[config.mk]
export PLATFORM = asap7
export DESIGN_NAME = shift_sequencer
export DESIGN_NICKNAME = d
export VERILOG_FILES = /design/src/rtl/shift_sequencer.sv
export SDC_FILE = /design/constraint.sdc
export NUM_CORES = 1
export LEC_CHECK = 0
export BUFFER_PORTS_ARGS = -buffer_cell BUFx2_ASAP7_75t_R
export CAP_MARGIN = 20
export CELL_PAD_IN_SITES_DETAIL_PLACEMENT = 2
export CELL_PAD_IN_SITES_GLOBAL_PLACEMENT = 2
export CORE_ASPECT_RATIO = 1.75
export CORE_UTILIZATION = 35
export CORNER = BC
export CTS_CLUSTER_DIAMETER = 30
export DETAILED_ROUTE_END_ITERATION = 10
export MAX_ROUTING_LAYER = M5
export PLACE_DENSITY = 0.85
export SLEW_MARGIN = 30
export SYNTH_ARGS = -nofsm -noshare
export SYNTH_HDL_FRONTEND = slang
export SYNTH_SLANG_ARGS = --single-unit
[constraint.sdc]
# times in ps, capacitances in fF
create_clock -name clock -period 250 [get_ports clock]
set_clock_uncertainty 15 [all_clocks]
set_input_delay 25 -clock clock [delete_from_list [all_inputs] [get_ports clock]]
set_output_delay 25 -clock clock [all_outputs]
set_load 5 [all_outputs]
[src/rtl/shift_sequencer.sv]
// Command-driven sequencer for a 4-bit universal shift register: loads a word, issues
// single-bit shift cycles (logical or rotate), then returns the register contents.
module shift_sequencer #(
    parameter int unsigned WIDTH = 4,
    parameter int unsigned CNT_W = 4
) (
    input  logic             clock,
    input  logic             reset_n,
    input  logic             cmd_valid,
    output logic             cmd_ready,
    input  logic [WIDTH-1:0] cmd_data,
    input  logic [1:0]       cmd_op,
    input  logic [CNT_W-1:0] cmd_amt,
    input  logic [WIDTH-1:0] sr_out,
    output logic [WIDTH-1:0] sr_par_in,
    output logic             sr_s1,
    output logic             sr_s0,
    output logic             sr_enable,
    output logic             sr_ls,
    output logic             sr_rs,
    output logic             res_valid,
    input  logic             res_ready,
    output logic [WIDTH-1:0] res_data
);

    typedef enum logic [2:0] {StIdle, StLoad, StShift, StWait, StResp} state_e;

    state_e             state_q, state_d;
    logic [WIDTH-1:0]   data_q;
    logic [1:0]         op_q;
    logic [CNT_W-1:0]   count_q;
    logic [WIDTH-1:0]   res_data_q;
    logic               res_valid_q;

    always_comb begin
        state_d = state_q;
        unique case (state_q)
            StIdle:  if (cmd_valid) state_d = StLoad;
            StLoad:  state_d = (count_q == '0) ? StWait : StShift;
            StShift: if (count_q <= CNT_W'(1)) state_d = StWait;
            StWait:  state_d = StResp;
            StResp:  if (res_ready) state_d = StIdle;
            default: state_d = StIdle;
        endcase
    end

    // Shift amount is loaded into the counter on acceptance; it is consumed from SHIFT on.
    always_ff @(posedge clock or negedge reset_n) begin
        if (!reset_n) begin
            state_q     <= StIdle;
            data_q      <= '0;
            op_q        <= '0;
            count_q     <= '0;
            res_data_q  <= '0;
            res_valid_q <= 1'b0;
        end else begin
            state_q <= state_d;
            if (state_q == StIdle && cmd_valid) begin
                data_q  <= cmd_data;
                op_q    <= cmd_op;
                count_q <= cmd_amt;
            end
            if (state_q == StShift) begin
                count_q <= count_q - CNT_W'(1);
            end
            if (state_q == StWait) begin
                res_data_q  <= sr_out;
                res_valid_q <= 1'b1;
            end
            if (state_q == StResp && res_ready) begin
                res_valid_q <= 1'b0;
            end
        end
    end

    always_comb begin
        cmd_ready = 1'b0;
        sr_par_in = data_q;
        sr_enable = 1'b0;
        sr_s1     = 1'b0;
        sr_s0     = 1'b1;
        sr_ls     = 1'b0;
        sr_rs     = 1'b0;
        unique case (state_q)
            StIdle: cmd_ready = 1'b1;
            StLoad: begin
                sr_enable = 1'b1;
                sr_s0     = 1'b0;
            end
            StShift: begin
                sr_enable = 1'b1;
                sr_s1     = 1'b1;
                sr_s0     = op_q[0];
                // Rotations recirculate the edge bit that is about to fall off.
                if (op_q[1]) begin
                    if (op_q[0]) sr_rs = sr_out[WIDTH-1];
                    else         sr_ls = sr_out[0];
                end
            end
            default: ;
        endcase
    end

    assign res_valid = res_valid_q;
    assign res_data  = res_data_q;

endmodule

Word-level counts from Yosys, hierarchy flattened
Index checks and enable logic that the tools add are counted.
{ "totals": {"elab_cells": 42, "ff_bits": 18, "in_bits": 18, "out_inout_bits": 15} }
{ "op_classes": {"n_addsub": 1, "n_eq_ne": 7, "order_cmp": 1, "reduce_logical": 8, "n_mux": 19} }
{ "op_table": {"columns": ["op", "n"], "rows": [
  ["3-bit case mux with 5 select lines", 1],
  ["1-bit two-way mux", 12],
  ["3-bit two-way mux", 3],
  ["4-bit two-way mux", 2],
  ["3-bit by 2-bit equality test with 1-bit output (second input constant)", 2],
  ["2-bit != test (second input constant)", 3],
  ["4-bit by 1-bit less-or-equal comparator with 1-bit output (second input constant)", 1],
  ["4-bit zero test", 1],
  ["2-bit nonzero test", 2],
  ["4-bit by 1-bit subtractor with 4-bit output (second input constant)", 1],
  ["3-bit by 1-bit equality test with 1-bit output (second input constant)", 1],
  ["3-bit equality test (second input constant)", 1],
  ["3-bit zero test", 1],
  ["3-bit AND reduction", 1],
  ["1-bit logical AND", 2],
  ["1-bit case mux with 2 select lines", 1],
  ["2-bit OR reduction", 1]
]} }

Longest topological paths before layout
{ "depth": {"ltp_word": 4, "ltp_mapped": 5, "mapped_depth_nobuf": 3} }

Least setup slack after synthesis
OpenSTA, ideal clock, no wires.
{ "synth_timing": {"kind": "flip-flop to output port", "startpoint": "register state_q[1]", "endpoint": "output sr_ls", "required_ps": 210.0, "stages_incl_launch_ff": 5, "n_path_buf": 1, "arrival_ps": 140.7, "path_slack_ps": 69.3, "path_cell_list": "DFFASRHQNx1 -> INVx1 -> AND3x1 -> BUFx3 -> AND4x1"} }
{ "synth_via": {"elab_chain_len": 2} }
{ "synth_rtl": {"columns": ["item", "line", "source"], "rows": [
  ["start, declared", "28", "state_e state_q, state_d;"],
  ["start signal, assigned", "50", "state_q <= StIdle;"],
  ["start signal, assigned", "57", "state_q <= state_d;"],
  ["3-bit by 2-bit equality test with 1-bit output", "84", "unique case (state_q)"],
  ["1-bit two-way mux", "84", null],
  ["end, declared", "19", "output logic sr_ls,"]
]} }
No other way between the ends.

Final worst setup path
{ "layout_timing": {"startpoint": "register state_q[1]", "endpoint": "output sr_s0"} }
{ "layout_via": {"elab_chain_len": 2, "elab_cells_between_ends": 3, "cone_classes": "eq/ne: 2; mux: 1"} }
{ "layout_rtl": {"columns": ["item", "line", "source"], "rows": [
  ["3-bit by 2-bit equality test with 1-bit output or 3-bit by 1-bit equality test with 1-bit output (tied branches)", "84", null],
  ["1-bit case mux with 2 select lines (*)", "84", null],
  ["end, declared", "17", "output logic sr_s0,"]
]} }
Every way passes the cells marked *; elsewhere a longest branch is shown, timed or not.

==> summary.txt <==
Outcome
  – Status: finished clean

Pwr
  – Clk network pwr share: under 10%
  – Pwr Density: about 37000 nW/um2
  – Switching Share: approximately 45%
  – Pint: 0.4280 mW
  – P_leak: between 9 and 10 nW
  – VDD IR max: 0.008747 V
  – Combinational share of power: approximately 60%
  – Flop pwr share: 30.5%
  – Total power: between 0.7 and 0.8 mW
  – Switch Pwr: 0.3501 mW

Critical path
  – Critical Path AT: 188 ps
  – Required @ worst endpoint: roughly 210 ps
  – Reg2Reg Setup Slack: roughly 53 ps
  – Crit start category: flop
  – Crit Path Class: flop to primary output
  – Reg-to-Reg Start: state_q[2]$_DFFE_PN0P_
  – R2R cell count: 4
  – Reg2reg end: count_q[3]$_DFFE_PN0P_
  – CP Capture Type: primary output
  – Max FO, Critical Path: 11

Global routing
  – Largest net degree at the start of global routing: 19
  – Global Route Usage Sum: 9.667%
  – First-pass GRT wire length: 662 um
  – Total grt overflow: 0
  – Vias in the first global route: around 1300

STA
  – Final setup violation count: 0
  – Setup Total Neg Slack: 0 ps
  – Clock period minus worst slack: 228.0 ps
  – Final setup margin: 22.01 ps
  – Max_slew headroom: 80.84%
  – Final hold vios: 0
  – Final worst path period share: 91.19%
  – Max-slew violation count: 0
  – RSZ-0062 raised after global routing: no
  – Least-Margin Pin Slew: 61.32 ps
  – Max Freq: 4386 MHz
  – Min Hold Slack: 4.369 ps

Finish
  – Non-filler cells, final: roughly 240
  – Ant diodes: 0
  – Commonest non-fill, non-tap cells in the layout: 59 x BUFx2, 21 x INVx1, 18 x DFFASRHQNx1, 18 x TIEHIx1
  – Share of cells above drive strength 1: between 40% and 50%
  – Area Overhead vs Synth: 45.74%
  – Final Core Density: 52.66%
  – Commonest non-fill, non-tap cell in the layout: BUFx2
  – Layout Nets: 200
  – Fin area: 21.18 um2

Synthesis
  – Count of cell types in the netlist: 24
  – Yosys warning count: 1
  – Syn Std Cell Area: 14.54 um2
  – Register bit count reported by yosys: 18
  – Sequential share of the synthesized area: 46.94%
  – Post-Syn Area per Cell: ~0.14 um2
  – Cells after synthesis: between 100 and 150

Placement
  – Placed cells: 215
  – RePlAce Congestion: 0.5561
  – Detail Placement HPWL: 304.5 um
  – DP Area: 19.04 um2
  – Port Buffers: 32
  – Place WS: 56.77 ps

Detailed routing
  – Final ANT Viol Nets: 0
  – Starting DRT DRC Count: 24
  – Vias per cell: 5.095
  – Remaining DRCs: 0
  – Routed wire length: 419 um
  – Via count: 1238
  – DRT Pass-1 Iters: 3
  – WL/cell: approximately 1.7 um

Die
  – Die width: 6.871 um
  – Initial core utilization: 36.14%
  – # IOs: 33
  – Die H: 10.52 um
  – FP Rows: 31
  – Core Area: about 40 um2
  – Die area: ~72 um2

Clocking
  – Post-CTS Resized: 0
  – Clock Path Buffers: 2
  – Clock sink total: 18
  – CTS tree: built
  – Worst skew pair latency: 35 ps
  – H-tree levels: 1
  – Worst-path clk slew: 26 ps
  – Root Buffer: BUFx2
  – CTS buffer count: 3

Run
  – Max-Cap Viols: 0

Hold path
  – Hold path cells: 3
  – Hold Crit Endpoint: count_q[3]$_DFFE_PN0P_
  – Worst hold start: cmd_amt[3]
  – Hold/Removal Path Class: input pin to flop
## timing repair
action                                 CTS  global route
setup buffers                            0             0
endpoints found under the hold margin   31             3
setup endpoints to repair                0             0
hold buffers                            21             3
## synth_stat cells (all sizes together)
cell / instances / area, um2
BUF: 6 / 0.7290
XOR2: 1 / 0.1604
OR3: 1 / 0.08748
OR5: 1 / 0.1166
NOR2: 9 / 0.7873
AO221: 2 / 0.3208
TIEHI: 1 / 0.04374
OAI21: 1 / 0.1166
AO31: 1 / 0.2333
AO21: 11 / 0.9914
DFFASRHQN: 18 / 6.823
AND3: 7 / 0.6124
OA21: 5 / 0.5103
OR4: 3 / 0.3062
OA211: 4 / 0.4666
AND4: 4 / 0.4082
NAND2: 7 / 0.6124
INV: 21 / 0.9185
AND5: 1 / 0.1166
AND2: 2 / 0.1750
## power groups by stage
stage	sequential, mW	combinational [mW]	clock (mW)
3_3_place_gp	0.236	0.448	0
4_1_cts	0.237	0.469	0.0704
5_1_grt	0.241	0.487	0.0753
3_5_place_dp	0.240	0.460	0
2_1_floorplan	0.230	0.382	0
6_report	0.237	0.469	0.0720
## kinds of logic after synthesis
logic type      share of synthesized area (%)
simple gates                            22.17
xor+xnor                                1.103
flops                                   46.94
compound gates                          18.15
buf+inv                                 11.33
other cells                            0.3009
## critical path: stages (launching register included)
cell and delay (ps):
DFFASRHQNx1 51, BUFx3 25, XOR2x2 27, NAND2x1 11, AO21x1 19, BUFx2 19
## per-layer routing
metal,routed length [um],GRT usage [%],up-vias
M3,245,18.46,44
M2,136,11.95,689
M1,-,-,482
M6,0,-,0
M5,21,3.417,0
M4,16,1.690,23
M7,0,-,-
## worst max path at each step
stage | to | from | cells after the start
3_3_place_gp | count_q[3]$_DFFE_PN0P_ | state_q[2]$_DFFE_PN0P_ | 4
5_1_grt | sr_s0 | state_q[1]$_DFFE_PN0P_ | 5
2_1_floorplan | sr_ls | state_q[1]$_DFFE_PN0P_ | 4
6_report | sr_s0 | state_q[1]$_DFFE_PN0P_ | 5
4_1_cts | sr_s0 | state_q[1]$_DFFE_PN0P_ | 5
3_5_place_dp | count_q[3]$_DFFE_PN0P_ | state_q[2]$_DFFE_PN0P_ | 4
## registers in the layout, indices dropped and copies added (netlist names)
| name | cells |
|---|---|
| res_valid | 1 |
| res_data | 4 |
| state_q | 3 |
| op_q | 2 |
| count_q | 4 |
| sr_par_in | 4 |
## area by class of cell
type / instances / area, um2
Fill cell: 302 / 19.04
Sequential cell: 18 / 6.823
Multi-Input combinational cell: 60 / 6.022
Timing Repair Buffer: 60 / 4.432
Tap cell: 62 / 1.808
Inverter: 21 / 0.9185
Tie cell: 18 / 0.7873
Clock buffer: 4 / 0.3937
Note: power is estimated with default switching activity, not from simulation.
